`config.mk`:
```
export PLATFORM = asap7
export DESIGN_NAME = prog_loader_flat
export DESIGN_NICKNAME = d
export VERILOG_FILES = /design/src/rtl/prog_loader_if.sv /design/src/rtl/prog_loader.sv /design/src/flat_wrapper.sv
export SDC_FILE = /design/constraint.sdc
export NUM_CORES = 1
export LEC_CHECK = 0
export BUFFER_PORTS_ARGS = -buffer_cell BUFx2_ASAP7_75t_R
export CORE_AREA = 1 1 13.1 13.3
export CORNER = TC
export CTS_BUF_LIST = BUFx16f_ASAP7_75t_R
export CTS_CLUSTER_SIZE = 28
export DETAILED_ROUTE_END_ITERATION = 6
export DIE_AREA = 0 0 14.1 14.3
export GPL_ROUTABILITY_DRIVEN = 0
export HOLD_SLACK_MARGIN = 15.0
export PLACE_DENSITY = 0.62
export SYNTH_ARGS = -nofsm -noshare
export SYNTH_HDL_FRONTEND = slang
export SYNTH_SLANG_ARGS = --single-unit
```
`constraint.sdc`:
```
# times in ps, capacitances in fF
create_clock -name clk -period 730 [get_ports clk]
set_input_delay 146 -clock clk [delete_from_list [all_inputs] [get_ports clk]]
set_output_delay 146 -clock clk [all_outputs]
set_load 0.5 [all_outputs]
```
`src/rtl/prog_loader_if.sv`:
```
// prog_loader_if: bundles the loader's byte-stream handshake, program memory
// write port and CPU control/status lines.
//   rx_data/rx_valid/rx_ready  byte stream in (valid/ready handshake)
//   prog_addr/prog_data/prog_we  program memory write port
//   cpu_reset/busy/done/error  CPU reset and loader status
// Modports: slave = loader side, master = byte source / memory / observer side.
interface prog_loader_if #(
    parameter int unsigned PC_N = 8
);
    logic [7:0]      rx_data;
    logic            rx_valid;
    logic            rx_ready;
    logic [PC_N-1:0] prog_addr;
    logic [15:0]     prog_data;
    logic            prog_we;
    logic            cpu_reset;
    logic            busy;
    logic            done;
    logic            error;

    modport slave (
        input  rx_data, rx_valid,
        output rx_ready, prog_addr, prog_data, prog_we, cpu_reset, busy, done, error
    );

    modport master (
        output rx_data, rx_valid,
        input  rx_ready, prog_addr, prog_data, prog_we, cpu_reset, busy, done, error
    );
endinterface

```
`src/rtl/prog_loader.sv`:
```
// prog_loader: boot loader in front of the CPU instruction ROM port.
// Accepts frames HDR, CNT, (CNT+1) x {hi, lo}, CSUM; writes the words to
// program memory from address 0 and releases cpu_reset only when the 8-bit
// sum of CNT, payload and CSUM is zero.
//   clk  system clock, rising edge
//   rst  asynchronous active-high reset
//   bus  prog_loader_if.slave: rx handshake, program write port, status
module prog_loader #(
    parameter int unsigned PC_N    = 8,
    parameter int unsigned TIMEOUT = 65535,
    parameter logic [7:0]  HDR     = 8'hA5
) (
    input logic         clk,
    input logic         rst,
    prog_loader_if.slave bus
);

    typedef enum logic [2:0] {
        StIdle,
        StCount,
        StHi,
        StLo,
        StCsum,
        StDone,
        StErr
    } state_t;

    // Largest CNT that still fits the address space (9 bits so PC_N = 8 works).
    localparam logic [8:0]  MAX_CNT  = 9'((1 << PC_N) - 1);
    // Going to ERR on the edge where the counter would reach TIMEOUT.
    localparam logic [15:0] TMO_LAST = 16'(TIMEOUT - 1);

    state_t          state_q, state_d;
    logic [7:0]      cnt_q, cnt_d;
    logic [7:0]      hi_q, hi_d;
    logic [7:0]      idx_q, idx_d;
    logic [7:0]      acc_q, acc_d;
    logic [15:0]     tmo_q, tmo_d;
    logic [PC_N-1:0] addr_q, addr_d;
    logic [15:0]     data_q, data_d;
    logic            we_q, we_d;
    logic            cpu_reset_q, cpu_reset_d;
    logic            busy_q, busy_d;
    logic            done_q, done_d;
    logic            error_q, error_d;

    logic       accept;
    logic       active;
    logic       timed_out;
    logic [7:0] acc_sum;

    // No byte is taken while the write strobe is out.
    assign accept    = bus.rx_valid & ~we_q;
    assign active    = state_q inside {StCount, StHi, StLo, StCsum};
    assign timed_out = active && (tmo_q == TMO_LAST);
    assign acc_sum   = acc_q + bus.rx_data;

    always_comb begin
        state_d     = state_q;
        cnt_d       = cnt_q;
        hi_d        = hi_q;
        idx_d       = idx_q;
        acc_d       = acc_q;
        addr_d      = addr_q;
        data_d      = data_q;
        we_d        = 1'b0;
        cpu_reset_d = cpu_reset_q;
        busy_d      = busy_q;
        done_d      = done_q;
        error_d     = error_q;
        tmo_d       = active ? 16'(tmo_q + 16'd1) : 16'd0;
        if (accept) begin
            tmo_d = 16'd0;
        end

        if (timed_out) begin
            // Timeout wins over a byte arriving this cycle; that byte is dropped.
            state_d = StErr;
            error_d = 1'b1;
            busy_d  = 1'b0;
        end else if (accept) begin
            unique case (state_q)
                StIdle, StDone, StErr: begin
                    if (bus.rx_data == HDR) begin
                        state_d     = StCount;
                        acc_d       = 8'd0;
                        idx_d       = 8'd0;
                        tmo_d       = 16'd0;
                        busy_d      = 1'b1;
                        cpu_reset_d = 1'b1;
                        done_d      = 1'b0;
                        error_d     = 1'b0;
                    end
                end
                StCount: begin
                    cnt_d = bus.rx_data;
                    acc_d = acc_sum;
                    if ({1'b0, bus.rx_data} > MAX_CNT) begin
                        state_d = StErr;
                        error_d = 1'b1;
                        busy_d  = 1'b0;
                    end else begin
                        state_d = StHi;
                    end
                end
                StHi: begin
                    hi_d    = bus.rx_data;
                    acc_d   = acc_sum;
                    state_d = StLo;
                end
                StLo: begin
                    acc_d   = acc_sum;
                    we_d    = 1'b1;
                    data_d  = {hi_q, bus.rx_data};
                    addr_d  = idx_q[PC_N-1:0];
                    idx_d   = idx_q + 8'd1;
                    state_d = (idx_q == cnt_q) ? StCsum : StHi;
                end
                StCsum: begin
                    busy_d = 1'b0;
                    if (acc_sum == 8'd0) begin
                        state_d     = StDone;
                        done_d      = 1'b1;
                        cpu_reset_d = 1'b0;
                    end else begin
                        state_d = StErr;
                        error_d = 1'b1;
                    end
                end
                default: state_d = StIdle;
            endcase
        end
    end

    always_ff @(posedge clk or posedge rst) begin
        if (rst) begin
            state_q     <= StIdle;
            cnt_q       <= 8'd0;
            hi_q        <= 8'd0;
            idx_q       <= 8'd0;
            acc_q       <= 8'd0;
            tmo_q       <= 16'd0;
            addr_q      <= '0;
            data_q      <= 16'd0;
            we_q        <= 1'b0;
            cpu_reset_q <= 1'b1;
            busy_q      <= 1'b0;
            done_q      <= 1'b0;
            error_q     <= 1'b0;
        end else begin
            state_q     <= state_d;
            cnt_q       <= cnt_d;
            hi_q        <= hi_d;
            idx_q       <= idx_d;
            acc_q       <= acc_d;
            tmo_q       <= tmo_d;
            addr_q      <= addr_d;
            data_q      <= data_d;
            we_q        <= we_d;
            cpu_reset_q <= cpu_reset_d;
            busy_q      <= busy_d;
            done_q      <= done_d;
            error_q     <= error_d;
        end
    end

    assign bus.rx_ready  = ~we_q;
    assign bus.prog_addr = addr_q;
    assign bus.prog_data = data_q;
    assign bus.prog_we   = we_q;
    assign bus.cpu_reset = cpu_reset_q;
    assign bus.busy      = busy_q;
    assign bus.done      = done_q;
    assign bus.error     = error_q;

endmodule

```
`src/flat_wrapper.sv`:
```
// flat-port wrapper written by rule: the top's interface ports become plain ports
module prog_loader_flat 
#(
    parameter int unsigned PC_N    = 8,
    parameter int unsigned TIMEOUT = 65535,
    parameter logic [7:0]  HDR     = 8'hA5
)
  (clk, rst, bus_rx_data, bus_rx_valid, bus_rx_ready, bus_prog_addr, bus_prog_data, bus_prog_we, bus_cpu_reset, bus_busy, bus_done, bus_error);
  prog_loader_if #(.PC_N(PC_N)) bus_i ();
  input logic clk;
  input logic rst;
  input wire logic [$bits(bus_i.rx_data)-1:0] bus_rx_data;
  input wire logic [$bits(bus_i.rx_valid)-1:0] bus_rx_valid;
  output wire logic [$bits(bus_i.rx_ready)-1:0] bus_rx_ready;
  output wire logic [$bits(bus_i.prog_addr)-1:0] bus_prog_addr;
  output wire logic [$bits(bus_i.prog_data)-1:0] bus_prog_data;
  output wire logic [$bits(bus_i.prog_we)-1:0] bus_prog_we;
  output wire logic [$bits(bus_i.cpu_reset)-1:0] bus_cpu_reset;
  output wire logic [$bits(bus_i.busy)-1:0] bus_busy;
  output wire logic [$bits(bus_i.done)-1:0] bus_done;
  output wire logic [$bits(bus_i.error)-1:0] bus_error;
  assign bus_i.rx_data = bus_rx_data;
  assign bus_i.rx_valid = bus_rx_valid;
  assign bus_rx_ready = bus_i.rx_ready;
  assign bus_prog_addr = bus_i.prog_addr;
  assign bus_prog_data = bus_i.prog_data;
  assign bus_prog_we = bus_i.prog_we;
  assign bus_cpu_reset = bus_i.cpu_reset;
  assign bus_busy = bus_i.busy;
  assign bus_done = bus_i.done;
  assign bus_error = bus_i.error;
  prog_loader #(.PC_N(PC_N), .TIMEOUT(TIMEOUT), .HDR(HDR)) u_core (.clk(clk), .rst(rst), .bus(bus_i));
endmodule
```
==> flow_summary.ini, run 1 <==
[cts]
cts_setup_buffers = 0
clockBufferDepth = 2
cts_buffers = 9
postCtsHoldBufs = 0
cts_root_buffer = BUFx16f
cts_tree = built
clock_sinks = 80
cts-resized-gates = 0
clkTransAtPathRegs_ps = 11
h-tree-depth = 3
clk_latency_ps = 48

[run_status]
status = completed

[critical_path]
cp-end-kind = flop
critPathArrivalTime_ps = 466
path_class = flop to flop
startpoint_type = flop
cp_data_required_time_ps = 758
cp_max_fo = 7

[global_routing]
grt_overflow = 0
grt_pass1_wl_um = 1805
grt_pass1_vias = 3779
grt_max_degree = 43
grt_usage = 0.06950

[sta]
finClkSkew_ps = 3.826
min_period_ps = 437.7
finalHoldViolCount = 0
slew_headroom = 0.4186
fmax_mhz = 2285
tns_ps = 0
period_share = 0.5996
slew_violations = 0
setup_viol_count_final = 0
rsz0062_at_grt = no
setup_slack_ps = 292.3
worstMarginPinSlew_ps = 186.0

[yosys]
ys_warn_count = 1
synth_top_cell_area_share = 0.4799
yosys.area.top_type = DFFASRHQNx1
postSynthCellCount = 425
synth.top_cells.by_area = DFFASRHQNx1, OA21x2, NAND2x1, OR3x1, XOR2x2
ys_seq_elements = 80
syn_area_um2 = 63.19
synth_cell_types = 35
synth-seq-area-share = 0.4799
synth.avg_cell_area_um2 = 0.1487

[power_and_ir_drop]
ir_drop_uv = 2740
p_clk_frac = 0.219
combPwrFrac = 0.439
p_int_uw = 419.6
p_switching_uw = 233.9
powerDensity_mw_per_mm2 = 8834
switching_share = 0.3579
p_leak_uw = 0.04944
seq_power_share = 0.342

[die]
fp.dieH_um = 14.30
die_x_um = 14.10
core.rowCount = 45
core_area_um2 = 146.3
initial_core_util = 0.4319
io_pins = 41
dieArea_um2 = 201.6

[layout]
multi_input_area_um2 = 28.90
syn_to_final_growth_pct = 17.07
final_util = 0.5056
finalNetCount = 549
ff_latch_area_um2 = 30.33
drive_above_1_share = 0.3142
diodes = 0
fillerInstances = 772

[detailed_routing]
num_vias = 4039
wl_per_cell_um = 1.756
wl_um = 1108
vias_per_cell = 6.401
m3WireLength_um = 538
route.m4.wl_um = 79
drt_first_iter_violations = 85
wl_m2_um = 448
drc = 0
drt_first_pass_iters = 2
ant_nets = 0

[job]
maxCapViolations = 0

[place]
dpl.hpwl_um = 790
numPortBuffers = 40
preCtsSetupSlack_ps = 250.2

[hold_path]
hold_class = flop to flop
## worst max-delay path: stages (launching register included)
cell and delay [ps]:
DFFASRHQNx1 88, INVx1 38, FAx1 94, OR4x1 52, OR4x1 52, OR3x1 38
XOR2x2 36, AND2x4 18
## state kept, by name (all words and copies together) (netlist names)
name,cells
u_core.bus.done,1
u_core.state_q,3
u_core.hi_q,8
u_core.cnt_q,8
u_core.idx_q,8
u_core.tmo_q,16
u_core.bus.prog_we,1
u_core.acc_q,8
u_core.bus.error,1
u_core.bus.busy,1
u_core.bus.prog_data,16
u_core.bus.prog_addr,8
u_core.bus.cpu_reset,1
## cell usage after synthesis
| master | count |
|---|---|
| AND2x2 | 14 |
| AND2x4 | 1 |
| AND3x1 | 24 |
| AND4x1 | 4 |
| AO211x2 | 1 |
| AO21x1 | 5 |
| AO221x1 | 1 |
| AO22x1 | 1 |
| AO32x1 | 2 |
| AOI21x1 | 5 |
| AOI22x1 | 2 |
| BUFx2 | 15 |
| BUFx3 | 3 |
| BUFx4f | 1 |
| BUFx6f | 2 |
| DFFASRHQNx1 | 80 |
| FAx1 | 2 |
| INVx1 | 48 |
| INVx2 | 1 |
| MAJx2 | 4 |
| NAND2x1 | 52 |
| NAND2x2 | 1 |
| NOR2x1 | 8 |
| NOR3x1 | 2 |
| OA211x2 | 2 |
| OA21x2 | 50 |
| OAI21x1 | 7 |
| OAI22x1 | 8 |
| OR2x2 | 11 |
| OR3x1 | 30 |
| OR4x1 | 6 |
| OR5x1 | 4 |
| TIEHIx1 | 1 |
| XNOR2x2 | 13 |
| XOR2x2 | 14 |
## per-stage QoR
stage               power (uW)  hold slack, ps  instances  instance area, um2
CTS                      657.4           57.30        631               73.98
global placement         510.3           56.79        615               70.61
floorplan                474.9           54.90        504               66.65
global route             678.3           58.97        631               73.98
finish                   653.5           57.10        631               73.98
detailed placement       512.5           57.42        615               70.61
## final cells by class
| class | count | share of cell area |
|---|---|---|
| Clock inverter | 7 | 0.006504 |
| Inverter | 49 | 0.02937 |
| Timing Repair Buffer | 42 | 0.04178 |
| Clock buffer | 9 | 0.03902 |
| Tie cell | 80 | 0.04730 |
| Tap cell | 90 | 0.03547 |
| Sequential cell | 80 | 0.4099 |
| Multi-Input combinational cell | 274 | 0.3906 |
## worst paths after layout
| kind | slack (ps) | depth (start not counted) | start | to |
|---|---|---|---|---|
| worst max-delay path | 292 | 7 | u_core.state_q[1] | u_core.idx_q[7] |
| worst min-delay path | 57 | 1 | u_core.bus.cpu_reset | u_core.bus.cpu_reset |
| worst max register to register | 292 | 7 | u_core.state_q[1] | u_core.idx_q[7] |
| worst min register to register | 57 | 1 | u_core.bus.cpu_reset | u_core.bus.cpu_reset |
| max in group asynchronous | 459 | 3 | rst | u_core.bus.prog_addr[2] |
| min in group asynchronous | 136 | 2 | rst | u_core.bus.prog_addr[1] |
## cell usage in the layout (no fill, tap or decap), drive strengths merged, types with 2 or more instances in the layout
master,Yosys,layout
AND2,15,15
AND3,24,24
AND4,4,4
AO21,5,5
AO32,2,2
AOI21,5,5
AOI22,2,2
BUF,21,51
DFFASRHQN,80,80
FA,2,2
INV,49,56
MAJ,4,4
NAND2,53,53
NOR2,8,8
NOR3,2,2
OA21,50,50
OA211,2,2
OAI21,7,7
OAI22,8,8
OR2,11,11
OR3,30,30
OR4,6,6
OR5,4,4
TIEHI,1,80
XNOR2,13,13
XOR2,14,14
## power by group through the flow
| stage | Clock (uW) | Sequential [uW] | Combinational [uW] |
|---|---|---|---|
| 3_3_place_gp | 0 | 225 | 285 |
| 3_5_place_dp | 0 | 226 | 287 |
| 2_1_floorplan | 0 | 214 | 261 |
| 5_1_grt | 149 | 226 | 302 |
| 4_1_cts | 145 | 224 | 289 |
| 6_report | 143 | 223 | 287 |
## metal layers
layer,up-vias,GRT usage,part of all wire
M3,167,0.1292,0.49
M7,-,0,0
M4,40,0.02017,0.071
M2,2291,0.1643,0.40
M1,1541,-,-
M5,0,0.02911,0.038
M6,0,0,0
## logic make-up (layout without fill, tap and decap cells)
group                    count (synthesis)  count (layout)  share of synthesized area
flip-flops                              80              80                     0.4799
AO/OA/AOI/OAI                           84              84                     0.1484
buffers and inverters                   70             107                    0.06207
adder cells (fa/ha/maj)                  6               6                    0.01477
XOR/XNOR                                27              27                    0.06853
AND/OR/NAND/NOR                        157             157                     0.2257
other                                    1              80                  0.0006922
Note: power is estimated with default switching activity, not from simulation.
==> inputs of run 2 (changes only) <==
--- a/config.mk
+++ b/config.mk
@@ -5,16 +5,17 @@
 export SDC_FILE = /design/constraint.sdc
 export NUM_CORES = 1
 export LEC_CHECK = 0
+export ABC_AREA = 1
 export BUFFER_PORTS_ARGS = -buffer_cell BUFx2_ASAP7_75t_R
-export CORE_AREA = 1 1 13.1 13.3
+export CORE_AREA = 1 1 13.8 14
 export CORNER = TC
 export CTS_BUF_LIST = BUFx16f_ASAP7_75t_R
 export CTS_CLUSTER_SIZE = 28
 export DETAILED_ROUTE_END_ITERATION = 6
-export DIE_AREA = 0 0 14.1 14.3
+export DIE_AREA = 0 0 14.8 15
 export GPL_ROUTABILITY_DRIVEN = 0
 export HOLD_SLACK_MARGIN = 15.0
-export PLACE_DENSITY = 0.62
+export PLACE_DENSITY = 0.64
 export SYNTH_ARGS = -nofsm -noshare
 export SYNTH_HDL_FRONTEND = slang
 export SYNTH_SLANG_ARGS = --single-unit
==> constraint.sdc (replaced) <==
# times in ps, capacitances in fF
create_clock -name clk -period 385 [get_ports clk]
set_input_delay 77 -clock clk [delete_from_list [all_inputs] [get_ports clk]]
set_output_delay 77 -clock clk [all_outputs]
set_load 0.5 [all_outputs]
==> flow_summary.ini, run 2 <==
[run_status]
status = completed

[critical_path]
path_cells = AND3x1, INVx3, NAND2x2, AND4x1, AO21x2, INVx4, NAND2x2, BUFx6f, BUFx3, OAI21x1
cp-end-kind = flop
startpoint_type = flop
critical-path-slowest-cell = DFFASRHQNx1
path_class = flop to flop
cpMostUsedCell = NAND2x2
cp_data_required_time_ps = 424
cp_top_family = simple AND/OR/NAND/NOR gates
path_buf_inv = 4
cp_max_fo = 19
max_stage_delay_ps = 75
critPathArrivalTime_ps = 399

[yosys]
synth.top_cells.by_area = DFFASRHQNx1, OAI21x1, NAND2x1, INVx1, NOR2x1
synth-seq-area-share = 0.4336
synth_cell_types = 33
synthTopCellsByCount = INVx1, DFFASRHQNx1, NAND2x1, OAI21x1, NOR2x1
synthArstFlopShare = 1.000
synth.avg_cell_area_um2 = 0.1345
yosys.area.top_type = DFFASRHQNx1
synth_top_cell_area_share = 0.4336
ys_seq_elements = 80
ys.flop_type = DFFASRHQNx1
syn_area_um2 = 69.94
ys_warn_count = 1
synth_most_common_cell = INVx1
postSynthCellCount = 520

[die]
die_x_um = 14.80
dieArea_um2 = 222.0
io_pins = 41
core_area_um2 = 161.7
initial_core_util = 0.4325
fp.dieH_um = 15
core.rowCount = 47

[cts]
postCtsHoldBufs = 0
clockBufferDepth = 2
cts_root_buffer = BUFx16f
cts-resized-gates = 0
cts_buffers = 9
cts_tree = built
clock_sinks = 80
h-tree-depth = 3
cts_setup_buffers = 0
clk_latency_ps = 48
clkTransAtPathRegs_ps = 12

[sta]
worstMarginPinSlew_ps = 108.6
setup_slack_ps = 25.25
tns_ps = 0
min_period_ps = 359.7
fmax_mhz = 2780
finClkSkew_ps = 4.238
period_share = 0.9344
rsz0062_at_grt = no
slew_headroom = 0.6607
finalHoldViolCount = 0
setup_viol_count_final = 0
slew_violations = 0

[layout]
final_util = 0.5089
layout_common_cells = INVx1, DFFASRHQNx1, TIEHIx1
final_cell_count_no_fill = 748
final_common_cell = INVx1
drive_above_1_share = 0.1865
syn_to_final_growth_pct = 17.68
postLayoutCellArea_um2 = 82.30
finalNetCount = 662
diodes = 0

[detailed_routing]
drc = 0
wl_um = 1225
wl_per_cell_um = 1.638
vias_per_cell = 6.197
drt_first_iter_violations = 60
route.m4.wl_um = 90
m3WireLength_um = 604
drt_first_pass_iters = 2
wl_m2_um = 500
num_vias = 4635
ant_nets = 0

[job]
maxCapViolations = 0

[hold_path]
hold_class = input port to async pin

[power_and_ir_drop]
seq_power_share = 0.306
p_switching_uw = 473.5
ir_drop_uv = 3881
powerDensity_mw_per_mm2 = 14070
switching_share = 0.4088
combPwrFrac = 0.446
p_leak_uw = 0.05558
p_int_uw = 684.6
p_clk_frac = 0.248

[place]
dpl.hpwl_um = 935.9
preCtsSetupSlack_ps = 20.23
post-place-cells = 732
placedInstanceArea_um2 = 78.54
numPortBuffers = 40

[global_routing]
grt_usage = 0.07137
grt_max_degree = 62
grt_pass1_wl_um = 2062
grt_overflow = 0
grt_pass1_vias = 4429
==> run 2: cell types whose count changed after synthesis, moves of 5 or more <==
cell     before  now
OR3x1        30    1
OR4x1         6    1
OA21x2       50    6
INVx1        48   99
AO21x1        5   29
XNOR2x2      13    1
NOR2x1        8   41
NAND2x1      52   76
AOI21x1       5   15
OAI22x1       8    0
OR2x2        11    0
OAI21x1       7   71
BUFx2        15    6
==> run 2: final cells by class <==
class | count | area (um2)
Fill cell | 840 | 79.42
Multi-Input combinational cell | 320 | 32.98
Sequential cell | 80 | 30.33
Inverter | 104 | 4.680
Timing Repair Buffer | 54 | 4.316
Tie cell | 80 | 3.499
Clock buffer | 9 | 2.887
Tap cell | 94 | 2.741
Clock inverter | 7 | 0.8748
==> run 2: metal layers <==
metal  vias to the layer above  track usage  part of all wire
M7                           -            0                 0
M6                           0            0                 0
M5                           0      0.02119             0.024
M4                          37      0.01977             0.073
M3                         196       0.1402              0.49
M2                        2606       0.1685              0.41
M1                        1796            -                 -
==> run 2: cell families (layout without fill, tap and decap cells) <==
| kind of cell | after synthesis | count (layout) | share of synthesized area |
|---|---|---|---|
| AND/OR/NAND/NOR | 176 | 176 | 0.2306 |
| AO/OA/AOI/OAI | 123 | 123 | 0.1916 |
| buffers and inverters | 119 | 174 | 0.09423 |
| flip-flops | 80 | 80 | 0.4336 |
| XOR/XNOR | 19 | 19 | 0.04357 |
| adder cells (fa/ha/maj) | 2 | 2 | 0.005837 |
| other | 1 | 80 | 0.0006254 |
==> run 2: worst paths after layout <==
kind                                    from                       end  slack (ps)  cells after the start
setup / recovery           u_core.state_q[1]   u_core.bus.prog_addr[5]          25                     10
hold / removal                           rst           u_core.tmo_q[4]          48                      2
setup reg to reg           u_core.state_q[1]   u_core.bus.prog_addr[5]          25                     10
hold reg to reg               u_core.hi_q[1]   u_core.bus.prog_data[9]          55                      1
max in group asynchronous                rst  u_core.bus.prog_data[10]         233                      3
min in group clk              u_core.hi_q[1]   u_core.bus.prog_data[9]          55                      1
==> run 2: power groups by stage <==
stage	Combinational [uW]	Sequential [uW]	Clock [uW]
floorplan	451	354	0
global placement	513	358	0
detailed placement	518	359	0
CTS	521	355	290
global route	547	359	298
finish	517	355	287
==> run 2: worst reg2reg max path, delay by kind of cell (launching register included) <==
family / cells / stage delay, ps
DFF: 1 / 75
buffers and inverters: 4 / 109
and+or+nand+nor: 4 / 123
AOI/OAI and AO/OA: 2 / 45
==> run 2: through the flow <==
stage / hold WS [ps] / total power (uW)
2_1_floorplan: 54.70 / 804.5
3_3_place_gp: 56.64 / 871.0
3_5_place_dp: 56.72 / 877.1
4_1_cts: 48.81 / 1166
5_1_grt: 48.11 / 1204
6_report: 47.63 / 1158
==> inputs of run 3 (changes only) <==
--- a/config.mk
+++ b/config.mk
@@ -5,17 +5,16 @@
 export SDC_FILE = /design/constraint.sdc
 export NUM_CORES = 1
 export LEC_CHECK = 0
-export ABC_AREA = 1
 export BUFFER_PORTS_ARGS = -buffer_cell BUFx2_ASAP7_75t_R
-export CORE_AREA = 1 1 13.8 14
+export CORE_AREA = 1 1 12 12.2
 export CORNER = TC
 export CTS_BUF_LIST = BUFx16f_ASAP7_75t_R
 export CTS_CLUSTER_SIZE = 28
 export DETAILED_ROUTE_END_ITERATION = 6
-export DIE_AREA = 0 0 14.8 15
+export DIE_AREA = 0 0 13 13.2
 export GPL_ROUTABILITY_DRIVEN = 0
 export HOLD_SLACK_MARGIN = 15.0
-export PLACE_DENSITY = 0.64
+export PLACE_DENSITY = 0.75
 export SYNTH_ARGS = -nofsm -noshare
 export SYNTH_HDL_FRONTEND = slang
 export SYNTH_SLANG_ARGS = --single-unit
==> constraint.sdc (replaced) <==
# times in ps, capacitances in fF
create_clock -name clk -period 385 [get_ports clk]
set_input_delay 19.25 -clock clk [delete_from_list [all_inputs] [get_ports clk]]
set_output_delay 19.25 -clock clk [all_outputs]
set_load 0.5 [all_outputs]
==> flow_summary.ini, run 3 (synthesized netlist as in run 1, its figures left out) <==
[power_and_ir_drop]
p_switching_uw = 445.8
p_leak_uw = 0.05257
ir_drop_uv = 7876
p_int_uw = 825.1
seq_power_share = 0.323
p_total_uw = 1271
combPwrFrac = 0.469
powerDensity_mw_per_mm2 = 16730
switching_share = 0.3508
p_clk_frac = 0.208

[sta]
hold_ws_ps = 24.07
finClkSkew_ps = 4.340
finalHoldViolCount = 0
tns_ps = 0
slew_violations = 0
setup_viol_count_final = 0
worstMarginPinSlew_ps = 120.2
slew_headroom = 0.6242
period_share = 0.9645
min_period_ps = 371.3
rsz0062_at_grt = no
fmax_mhz = 2693

[critical_path]
critPathArrivalTime_ps = 399
rr_endpoint = u_core.idx_q[7]
cp_data_required_time_ps = 413
path_buf_inv = 1
cp-end-kind = flop
timing.rr.start = u_core.state_q[0]
max_stage_delay_ps = 61
path_cells = BUFx3, NAND2x2, XNOR2x2, NOR3x1, OR3x2, OR4x1, OR3x1, XOR2x2, AND2x4
startpoint_type = flop
worst_r2r_path_depth = 9
path_class = flop to flop
cp_max_fo = 7
cp_top_family = simple AND/OR/NAND/NOR gates
critical-path-slowest-cell = DFFASRHQNx1
r2r_slack_ps = 14

[layout]
drive_above_1_share = 0.3504
ff_latch_area_um2 = 30.33
multi_input_area_um2 = 28.91
layout_common_cells = DFFASRHQNx1, TIEHIx1, NAND2x1
fillerInstances = 653
diodes = 0
syn_to_final_growth_pct = 20.21
finalNetCount = 577

[die]
initial_core_util = 0.5207
io_pins = 41
fp.dieH_um = 13.20
dieArea_um2 = 171.6
core.rowCount = 41
die_x_um = 13
core_area_um2 = 121.3

[detailed_routing]
drt_first_pass_iters = 3
vias_per_cell = 6.405
m3WireLength_um = 560
wl_um = 1090
ant_nets = 0
wl_m2_um = 397
drc = 0
wl_per_cell_um = 1.677
drt_first_iter_violations = 66
num_vias = 4163
route.m4.wl_um = 99

[cts]
cts_tree = built
clock_sinks = 80
cts_root_buffer = BUFx16f
clkTransAtPathRegs_ps = 11
clockBufferDepth = 2
h-tree-depth = 3
clk_latency_ps = 48
cts_buffers = 9

[global_routing]
grt_usage = 0.08149
use_m2 = 0.1908
grt_pass1_vias = 4017
grt_max_degree = 43
grt_pass1_wl_um = 1836
use_m4 = 0.02406
grt_overflow = 0
top_usage_layer = M2
grt.m3_usage = 0.1624

[place]
dpl.hpwl_um = 809.6
numPortBuffers = 40

[hold_path]
hold_class = input port to async pin

[run_status]
status = completed

[job]
maxCapViolations = 0
## run 3: cell count changes in the layout (fill, tap and decap cells not counted), sizes merged, moves of 12 or more
cell | before | now
AO21 | 30 | 5
INV | 110 | 55
OA21 | 6 | 50
BUF | 63 | 79
NAND2 | 80 | 53
XNOR2 | 1 | 13
OAI21 | 71 | 7
OR3 | 1 | 30
NOR2 | 42 | 8
## run 3: worst min-delay path, delay by kind of cell
| kind | cells | cell delay [ps] |
|---|---|---|
| buffers and inverters | 4 | 84 |
## run 3: layer usage
metal	vias up	share of wire
M1	1596	-
M6	0	0
M4	37	0.091
M7	-	0
M5	0	0.030
M3	217	0.51
M2	2313	0.36
## run 3: layout make-up
cell class,count,area share
flip-flops and latches,80,0.3992
multi-input cells,274,0.3806
repair buffers,70,0.07102
tie cells,80,0.04607
clock buffers,9,0.03800
well taps,82,0.03148
inverters,49,0.02860
clock inverters,6,0.004990
## run 3: worst max path at each step
| stage | start | to | slack, ps | depth (start not counted) |
|---|---|---|---|---|
| 6_report | u_core.state_q[0] | u_core.idx_q[7] | 14 | 9 |
| 5_1_grt | u_core.state_q[0] | u_core.idx_q[7] | 4 | 9 |
| 4_1_cts | u_core.state_q[0] | u_core.idx_q[7] | 4 | 7 |
| 3_5_place_dp | u_core.state_q[0] | u_core.idx_q[7] | 9 | 7 |
| 3_3_place_gp | u_core.state_q[2] | u_core.idx_q[7] | 17 | 6 |
| 2_1_floorplan | u_core.state_q[0] | u_core.idx_q[7] | 0.2 | 8 |
## run 3: per-stage QoR
stage                     cell area [um2]  setup WS [ps]  instances  utilization
final                               75.96          13.66        650       0.6260
after global routing                75.96          3.973        650       0.6260
after CTS                           75.77          4.088        648       0.6244
after detailed placement            71.78          9.478        623       0.5915
after global placement              71.78          17.09        623       0.5915
after floorplan                     66.65         0.2153        504            -
## run 3: what timing repair did
action | 4_1_cts | 5_1_grt
hold buffers | 10 | 0
gates resized for setup | 0 | 1
setup buffers | 0 | 2
endpoints found under the hold margin | 36 | 0
setup endpoints to repair | 0 | 1
## run 3: power by group through the flow
stage	Sequential, uW	Combinational (uW)	Clock (uW)
after floorplan	406	495	0
after global placement	413	573	0
after detailed placement	415	580	0
after CTS	411	585	267
after global routing	416	628	275
final	410	597	264
